==> src/rtl/serial_tx_arbiter_if.sv <==
// rtl/serial_tx_arbiter_if.sv - requester/serializer bundle around serial_tx_arbiter
// Signal suffixes are from the arbiter's point of view.
interface serial_tx_arbiter_if #(
  parameter int DATA_WIDTH = 8,
  parameter int NUM_REQ    = 4
);
  localparam int IDW = (NUM_REQ > 1) ? $clog2(NUM_REQ) : 1;

  logic [NUM_REQ-1:0]            req_valid_i;
  logic [NUM_REQ*DATA_WIDTH-1:0] req_data_i;
  logic [NUM_REQ-1:0]            req_last_i;
  logic [NUM_REQ-1:0]            req_ready_o;
  logic [DATA_WIDTH-1:0]         ser_data_o;
  logic                          ser_valid_o;
  logic                          ser_ready_i;
  logic [IDW-1:0]                ser_id_o;
  logic                          ser_last_o;
  logic                          busy_o;

  modport slave (
    input  req_valid_i, req_data_i, req_last_i, ser_ready_i,
    output req_ready_o, ser_data_o, ser_valid_o, ser_id_o, ser_last_o, busy_o
  );

  modport master (
    output req_valid_i, req_data_i, req_last_i, ser_ready_i,
    input  req_ready_o, ser_data_o, ser_valid_o, ser_id_o, ser_last_o, busy_o
  );
endinterface

==> src/rtl/serial_tx_arbiter.sv <==
// rtl/serial_tx_arbiter.sv - packet round-robin arbiter feeding the serializer
// Grant is held for a whole packet; words pass through a one-entry output register.
module serial_tx_arbiter #(
  parameter int DATA_WIDTH = 8,
  parameter int NUM_REQ    = 4,
  localparam int IDW       = (NUM_REQ > 1) ? $clog2(NUM_REQ) : 1
) (
  input  logic                clk_i,
  input  logic                rst_n_i,
  serial_tx_arbiter_if.slave  bus
);
  typedef enum logic {IDLE, LOCK} state_e;

  state_e                state_q, state_d;
  logic [IDW-1:0]        rr_ptr_q, rr_ptr_d;
  logic [IDW-1:0]        owner_q, owner_d;
  logic                  ser_valid_q, ser_valid_d;
  logic [DATA_WIDTH-1:0] ser_data_q, ser_data_d;
  logic [IDW-1:0]        ser_id_q, ser_id_d;
  logic                  ser_last_q, ser_last_d;

  logic                  buf_free;
  logic                  found;
  logic                  accept;
  logic                  sel_last;
  logic [IDW-1:0]        win;
  logic [IDW-1:0]        cand;
  logic [IDW-1:0]        sel;
  logic [IDW-1:0]        sel_next;
  logic [NUM_REQ-1:0]    grant;
  logic [DATA_WIDTH-1:0] sel_data;

  always_ff @(posedge clk_i or negedge rst_n_i) begin
    if (!rst_n_i) begin
      state_q     <= IDLE;
      rr_ptr_q    <= '0;
      owner_q     <= '0;
      ser_valid_q <= 1'b0;
      ser_data_q  <= '0;
      ser_id_q    <= '0;
      ser_last_q  <= 1'b0;
    end else begin
      state_q     <= state_d;
      rr_ptr_q    <= rr_ptr_d;
      owner_q     <= owner_d;
      ser_valid_q <= ser_valid_d;
      ser_data_q  <= ser_data_d;
      ser_id_q    <= ser_id_d;
      ser_last_q  <= ser_last_d;
    end
  end

  always_comb begin
    buf_free = !ser_valid_q || bus.ser_ready_i;

    // Round-robin search starting at rr_ptr, wrapping modulo NUM_REQ.
    found = 1'b0;
    win   = '0;
    cand  = '0;
    for (int k = 0; k < NUM_REQ; k++) begin
      cand = IDW'((int'(rr_ptr_q) + k) % NUM_REQ);
      if (!found && bus.req_valid_i[cand]) begin
        found = 1'b1;
        win   = cand;
      end
    end

    sel      = (state_q == LOCK) ? owner_q : win;
    grant    = '0;
    sel_data = '0;
    sel_last = 1'b0;
    for (int i = 0; i < NUM_REQ; i++) begin
      if (IDW'(i) == sel) begin
        grant[i] = 1'b1;
        sel_data = bus.req_data_i[i*DATA_WIDTH +: DATA_WIDTH];
        sel_last = bus.req_last_i[i];
      end
    end
    if (state_q == IDLE && !found) grant = '0;

    // Gating with rst_n_i keeps ready low for the whole reset, not just after the flops clear.
    bus.req_ready_o = (rst_n_i && buf_free) ? grant : '0;
    accept          = |(bus.req_ready_o & bus.req_valid_i);
    sel_next        = IDW'((int'(sel) + 1) % NUM_REQ);

    state_d     = state_q;
    rr_ptr_d    = rr_ptr_q;
    owner_d     = owner_q;
    ser_valid_d = ser_valid_q;
    ser_data_d  = ser_data_q;
    ser_id_d    = ser_id_q;
    ser_last_d  = ser_last_q;

    if (accept) begin
      ser_valid_d = 1'b1;
      ser_data_d  = sel_data;
      ser_id_d    = sel;
      ser_last_d  = sel_last;
      if (sel_last) begin
        state_d  = IDLE;
        rr_ptr_d = sel_next;
      end else begin
        state_d = LOCK;
        owner_d = sel;
      end
    end else if (bus.ser_ready_i) begin
      ser_valid_d = 1'b0;
    end
  end

  assign bus.ser_valid_o = ser_valid_q;
  assign bus.ser_data_o  = ser_data_q;
  assign bus.ser_id_o    = ser_id_q;
  assign bus.ser_last_o  = ser_last_q;
  assign bus.busy_o      = (state_q == LOCK) || ser_valid_q;
endmodule

==> src/flat_wrapper.sv <==
// flat-port wrapper written by rule: the top's interface ports become plain ports
module serial_tx_arbiter_flat 
#(
  parameter int DATA_WIDTH = 8,
  parameter int NUM_REQ    = 4,
  localparam int IDW       = (NUM_REQ > 1) ? $clog2(NUM_REQ) : 1
)
  (clk_i, rst_n_i, bus_req_valid_i, bus_req_data_i, bus_req_last_i, bus_ser_ready_i, bus_req_ready_o, bus_ser_data_o, bus_ser_valid_o, bus_ser_id_o, bus_ser_last_o, bus_busy_o);
  serial_tx_arbiter_if #(.DATA_WIDTH(DATA_WIDTH), .NUM_REQ(NUM_REQ)) bus_i ();
  input  logic clk_i;
  input  logic rst_n_i;
  input wire logic [$bits(bus_i.req_valid_i)-1:0] bus_req_valid_i;
  input wire logic [$bits(bus_i.req_data_i)-1:0] bus_req_data_i;
  input wire logic [$bits(bus_i.req_last_i)-1:0] bus_req_last_i;
  input wire logic [$bits(bus_i.ser_ready_i)-1:0] bus_ser_ready_i;
  output wire logic [$bits(bus_i.req_ready_o)-1:0] bus_req_ready_o;
  output wire logic [$bits(bus_i.ser_data_o)-1:0] bus_ser_data_o;
  output wire logic [$bits(bus_i.ser_valid_o)-1:0] bus_ser_valid_o;
  output wire logic [$bits(bus_i.ser_id_o)-1:0] bus_ser_id_o;
  output wire logic [$bits(bus_i.ser_last_o)-1:0] bus_ser_last_o;
  output wire logic [$bits(bus_i.busy_o)-1:0] bus_busy_o;
  assign bus_i.req_valid_i = bus_req_valid_i;
  assign bus_i.req_data_i = bus_req_data_i;
  assign bus_i.req_last_i = bus_req_last_i;
  assign bus_i.ser_ready_i = bus_ser_ready_i;
  assign bus_req_ready_o = bus_i.req_ready_o;
  assign bus_ser_data_o = bus_i.ser_data_o;
  assign bus_ser_valid_o = bus_i.ser_valid_o;
  assign bus_ser_id_o = bus_i.ser_id_o;
  assign bus_ser_last_o = bus_i.ser_last_o;
  assign bus_busy_o = bus_i.busy_o;
  serial_tx_arbiter #(.DATA_WIDTH(DATA_WIDTH), .NUM_REQ(NUM_REQ)) u_core (.clk_i(clk_i), .rst_n_i(rst_n_i), .bus(bus_i));
endmodule
==> config.mk <==
export PLATFORM = asap7
export DESIGN_NAME = serial_tx_arbiter_flat
export DESIGN_NICKNAME = d
export VERILOG_FILES = /design/src/rtl/serial_tx_arbiter_if.sv /design/src/rtl/serial_tx_arbiter.sv /design/src/flat_wrapper.sv
export SDC_FILE = /design/constraint.sdc
export NUM_CORES = 1
export LEC_CHECK = 0
export BUFFER_PORTS_ARGS = -buffer_cell BUFx4_ASAP7_75t_R
export CAP_MARGIN = 20
export CORE_MARGIN = 0.5
export CORE_UTILIZATION = 40
export CORNER = BC
export CTS_CLUSTER_SIZE = 28
export DETAILED_ROUTE_END_ITERATION = 10
export HOLD_SLACK_MARGIN = 2.0
export PLACE_DENSITY = 0.65
export RECOVER_POWER = 50
export SYNTH_ARGS = -nofsm -noshare
export SYNTH_HDL_FRONTEND = slang
export SYNTH_SLANG_ARGS = --single-unit
==> constraint.sdc <==
# times in ps, capacitances in fF
create_clock -name clk_i -period 665 [get_ports clk_i]
set_input_delay 133 -clock clk_i [delete_from_list [all_inputs] [get_ports clk_i]]
set_output_delay 133 -clock clk_i [all_outputs]
set_load 0.5 [all_outputs]
==> results of run 1 <==
cell usage after synthesis (all sizes together):
cell	instances	area (um^2)
AND4	20	2.06
INV	20	0.948
BUF	17	1.72
DFFASRHQN	17	6.44
AO21	14	1.25
AOI21	14	1.63
OR3	14	1.22
OAI21	12	1.40
AOI211	10	1.75
OR4	7	0.714
NOR2	5	0.437
OA21	5	0.510
AND2	4	0.408
AO221	4	0.583
AO31	4	0.933
NAND2	4	0.350
OA211	4	0.467
OA31	3	0.656
OR2	3	0.262
AND3	2	0.175
AOI221	2	0.408
AO211	1	0.233
AO22	1	0.131
NOR3	1	0.160
TIEHI	1	0.0437
XNOR2	1	0.160
path summary, 6_finish.rpt:
check / start / endpoint / slack, ps / depth (start not counted)
max in group asynchronous: rst_n_i / u_core.bus.ser_data_o[2] / 548 / 1
worst max-delay path: bus_req_valid_i[1] / bus_req_ready_o[0] / 215 / 8
worst max register to register: u_core.rr_ptr_q[0] / u_core.rr_ptr_q[1] / 363 / 7
worst min register to register: u_core.bus.ser_valid_o / u_core.bus.ser_valid_o / 43 / 1
min in group asynchronous: rst_n_i / u_core.state_q / 103 / 1
worst min-delay path: u_core.bus.ser_valid_o / u_core.bus.ser_valid_o / 43 / 1
report_power, final:
part,leakage (nW),total (W),switching (W),internal (W)
logic,14.2,0.000285,0.000147,0.000138
registers,2.00,0.0000885,0.0000205,0.0000680
clock network,0.359,0.0000284,0.0000122,0.0000162
total,16.6,0.000402,0.000179,0.000222
worst max-delay path, stage by stage:
cell and delay [ps]:
BUFx4 17, INVx1 17, AO21x1 18, AO221x1 29
AND3x1 20, BUFx3 33, AND4x1 29, BUFx4 18
routing by layer:
| metal | GRT usage | up-vias |
|---|---|---|
| M1 | - | 820 |
| M5 | 0.0296 | 0 |
| M3 | 0.167 | 145 |
| M6 | 0 | 0 |
| M2 | 0.208 | 1138 |
| M7 | 0 | - |
| M4 | 0.0105 | 49 |
state kept, by name, indices dropped and copies added, names as in the netlist:
signal and count:
u_core.bus.ser_id_o 2, u_core.state_q 1, u_core.rr_ptr_q 2, u_core.bus.ser_data_o 8
u_core.owner_q 2, u_core.bus.ser_last_o 1, u_core.bus.ser_valid_o 1
layout make-up:
cell class                      instances  area share
Clock buffer                            4      0.0140
Inverter                               20      0.0294
Multi-Input combinational cell        135       0.493
Sequential cell                        17       0.200
Tap cell                               58      0.0524
Tie cell                               17      0.0230
Timing Repair Buffer                   60       0.188
per-stage QoR:
step	worst slack, ps	util	total power, W
after floorplan	247	-	0.000333
after global placement	217	0.519	0.000373
after detailed placement	217	0.519	0.000374
after CTS	216	0.527	0.000402
after global routing	210	0.526	0.000418
final	215	0.526	0.000402
cells by family after synthesis:
family,after synthesis,synth area share
and+or+nand+nor,60,0.231
DFF,17,0.257
AOI/OAI and AO/OA,74,0.397
buffers and inverters,37,0.106
other,1,0.00175
xor gates and xnor gates,1,0.00640
==> metrics.txt, run 1 <==
status finished clean; design area about 32 um^2; M2 WL ~200 um; Final HPWL DP between 400 and 500 um; worst hold slack between 40 and 50 ps; Tcrit/Tclk final 0.677; Max clock buf depth 2; Reg clk slew, reported paths between 20 and 25 ps; Syn Inst Count 190; Top Ports 60; #FFs+latches synth 17; clock latency on the worst-skew pair 33 ps; setup_tns 0 ps; Antenna Nets Post-Route 0; Core Rows 29; Routability Congestion between 0.5 and 0.6; Die ar. between 70 and 80 um^2; wire per inst 1.75 um; CTS tree done; final number of hold-violating endpoints 0; GRT overflow 0; CP Capture Type output port; Avg Vias per Cell around 7; Filler cells 359; Reg area approximately 6.4 um^2; number of placed instances, taps included 307; element type at the critical path start primary input; HP Class reg2reg; crit-path max FO 25; area of the mapped netlist approximately 25 um^2; WS Path Type in2out; Achievable Freq ~2200 MHz; first-pass GRT wire length 861 um; max-slew violations 0; CTS buffer count 3; Die W roughly 9 um; cts hold-fix bufs 0; detailed-route DRC error count 0; P&R area growth vs syn 28.7%; vias 2152; multi-input logic area 15.9 um^2; Syn. warnings 1; WL M4 around 43 um; Peak supply drop 2.86 mV; vias in the first global route about 1900; CTS Sinks 17; Final Non-Filler Cells around 310; sequential area share after synthesis 0.257; DRT iter0 DRCs 37; post_cts resized 0; M3 WL post-DR approximately 260 um; WL final between 500 and 600 um; die height slightly below 9 um; I/O Buffers slightly below 60; Final Setup Violations 0; core box area roughly 61 um^2; CTS Root Cell BUFx2; syn_area_per_cell 0.132 um^2; nets@finish 297; share of layout cells above drive strength 1 0.375; pwr dens roughly 12000 mW/mm^2; all-layer global routing usage 0.0854; antenna cells 0; Clock Skew between 2 and 3 ps; leakage dissipation 16.6 nW; Initial Utilization 0.409; CP required around 530 ps; Netlist cell types 34; H-Tree Depth 1; Slew @ Worst Pin between 100 and 150 ps; highest-count cells in the layout ignoring fill and taps BUFx4 (58), AND4x1 (19), INVx1 (17), DFFASRHQNx1 (17), TIEHIx1 (17); top sig layer M5; unrepaired setup endpoints after global routing false; most common cell after layout, fill and taps aside BUFx4; Max Cap Viol 0; pin count of the biggest net entering global routing 26; Tmin final 450 ps; placed cell areas 31.8 um^2; drt pass-1 iters 3; slew margin rel. 0.571; Post-CTS Setup Bufs 0; Data arrival, critical path around 320 ps
Power figures use the tool's default switching activity.
==> run 2, diff against run 1 <==
==> constraint.sdc (replaced) <==
# times in ps, capacitances in fF
create_clock -name clk_i -period 470 [get_ports clk_i]
set_input_delay 94 -clock clk_i [delete_from_list [all_inputs] [get_ports clk_i]]
set_output_delay 94 -clock clk_i [all_outputs]
set_load 0.5 [all_outputs]
==> metrics.txt, run 2 (same netlist as run 1, synthesis figures left out) <==
Internal roughly 0.00030 W; CP top delay family compound AO/OA/AOI/OAI gates; Clock Skew between 2 and 2.5 ps; Max Cap Viol 0; max-slew violations 0; Tmin final roughly 370 ps; HP Class reg2reg; Achievable Freq about 2700 MHz; Avg Vias per Cell a little under 7; Die W 8.92 um; all-layer global routing usage 0.0837; fraction of power consumed by sequential logic 0.227; cts hold-fix bufs 0; most common cell after layout, fill and taps aside BUFx4; final number of hold-violating endpoints 0; unrepaired setup endpoints after global routing false; CTS Root Cell BUFx2; vias around 2100; slew margin rel. 0.577; pin count of the biggest net entering global routing 21; Initial Utilization 0.409; die height roughly 8.9 um; crit-path max FO 20; Reg clk slew, reported paths between 20 and 25 ps; CP required ~380 ps; Max clock buf depth 2; Tcrit/Tclk final 0.790; status finished clean; switch share 0.453; Crit-path slowest cell AO221x1; element type at the critical path start primary input; Comb pwr share 0.723; pwr dens around 17000 mW/mm^2; vias in the first global route 1989; Peak supply drop approximately 3.7 mV; cell mode on critical path BUFx4; Antenna Nets Post-Route 0; GRT overflow 0; max reg flops 8; Crit path largest cell delay approximately 56 ps; CTS Sinks 17; CP Capture Type output port; Filler cells approximately 370; nets@finish 297; clock latency on the worst-skew pair around 33 ps; Data arrival, critical path ~280 ps; wire per inst about 1.7 um; core box area ~61 um^2; CTS buffer count 3; share of layout cells above drive strength 1 0.375; antenna cells 0; Slew @ Worst Pin about 140 ps; DRT iter0 DRCs 56; Routability Congestion about 0.52; switching pwr 0.000251 W; CTS tree done; first-pass GRT wire length between 800 and 900 um; Core Rows 29; WS Path Type in2out; critical path, cell by cell BUFx4 -> INVx1 -> OR4x1 -> AO221x1 -> AO31x2 -> NOR2x1 -> BUFx4; setup_tns 0 ps; Final Setup Violations 0; Top Ports 60; Post-CTS Setup Bufs 0; leakage dissipation 16.4 nW; WL final between 500 and 600 um; detailed-route DRC error count 0; highest-count cells in the layout ignoring fill and taps BUFx4 (58), AND4x1 (19), INVx1 (17), DFFASRHQNx1 (17), TIEHIx1 (17); Clk network pwr share 0.051; Final HPWL DP about 430 um; P&R area growth vs syn 28.1%; H-Tree Depth 1; Crit path buffers/inverters 3; design area around 32 um^2; placed cell areas about 32 um^2; I/O Buffers 59; post_cts resized 0; Die ar. ~80 um^2; drt pass-1 iters 3
==> run 2: final timing paths <==
path | from | end | slack (ps) | cells after the start
hold / removal | u_core.bus.ser_valid_o | u_core.bus.ser_valid_o | 44 | 1
hold reg to reg | u_core.bus.ser_valid_o | u_core.bus.ser_valid_o | 44 | 1
min in group asynchronous | rst_n_i | u_core.bus.ser_last_o | 65 | 1
setup reg to reg | u_core.rr_ptr_q[0] | u_core.rr_ptr_q[1] | 165 | 7
max in group asynchronous | rst_n_i | u_core.bus.ser_data_o[7] | 392 | 1
setup / recovery | bus_req_valid_i[3] | bus_req_ready_o[3] | 99 | 7
==> run 2: area by class of cell <==
class,count,area [um^2],share of cell area
Sequential cell,17,6.44,0.201
Multi-Input combinational cell,135,15.9,0.495
Clock buffer,4,0.292,0.00908
Tie cell,17,0.744,0.0232
Timing Repair Buffer,60,6.08,0.189
Inverter,20,0.948,0.0295
Tap cell,58,1.69,0.0527
==> run 2: power by group through the flow <==
stage	clock, W	combinational (W)	sequential, W
after CTS	0.0000280	0.000401	0.000125
after global placement	0	0.000400	0.000127
after global routing	0.0000294	0.000419	0.000127
after floorplan	0	0.000355	0.000115
final	0.0000280	0.000400	0.000125
after detailed placement	0	0.000401	0.000126
==> run 2: routing by layer <==
layer / track usage / vias up / wire length [um]
M1: - / 820 / -
M2: 0.189 / 1109 / 206
M3: 0.171 / 128 / 255
M4: 0.0116 / 50 / 36
M5: 0.0335 / 0 / 35
M6: 0 / 0 / 0
M7: 0 / - / 0
==> run 2: worst reg2reg max path, stage by stage, from the launching register on <==
cell	delay, ps
DFFASRHQNx1	60
INVx1	25
OR4x1	34
AO221x1	57
AO31x2	31
AOI21x1	33
OA211x2	37
OA21x2	18
==> run 2: through the flow <==
step	hold WS (ps)	power, W	setup WS [ps]	std cells	utilization
floorplan	40.1	0.000470	130	206	-
global route	45.5	0.000576	93.6	311	0.524
detailed placement	43.0	0.000528	101	307	0.519
global placement	43.1	0.000527	101	307	0.519
finish	43.6	0.000554	98.7	311	0.524
CTS	43.6	0.000555	101	311	0.524
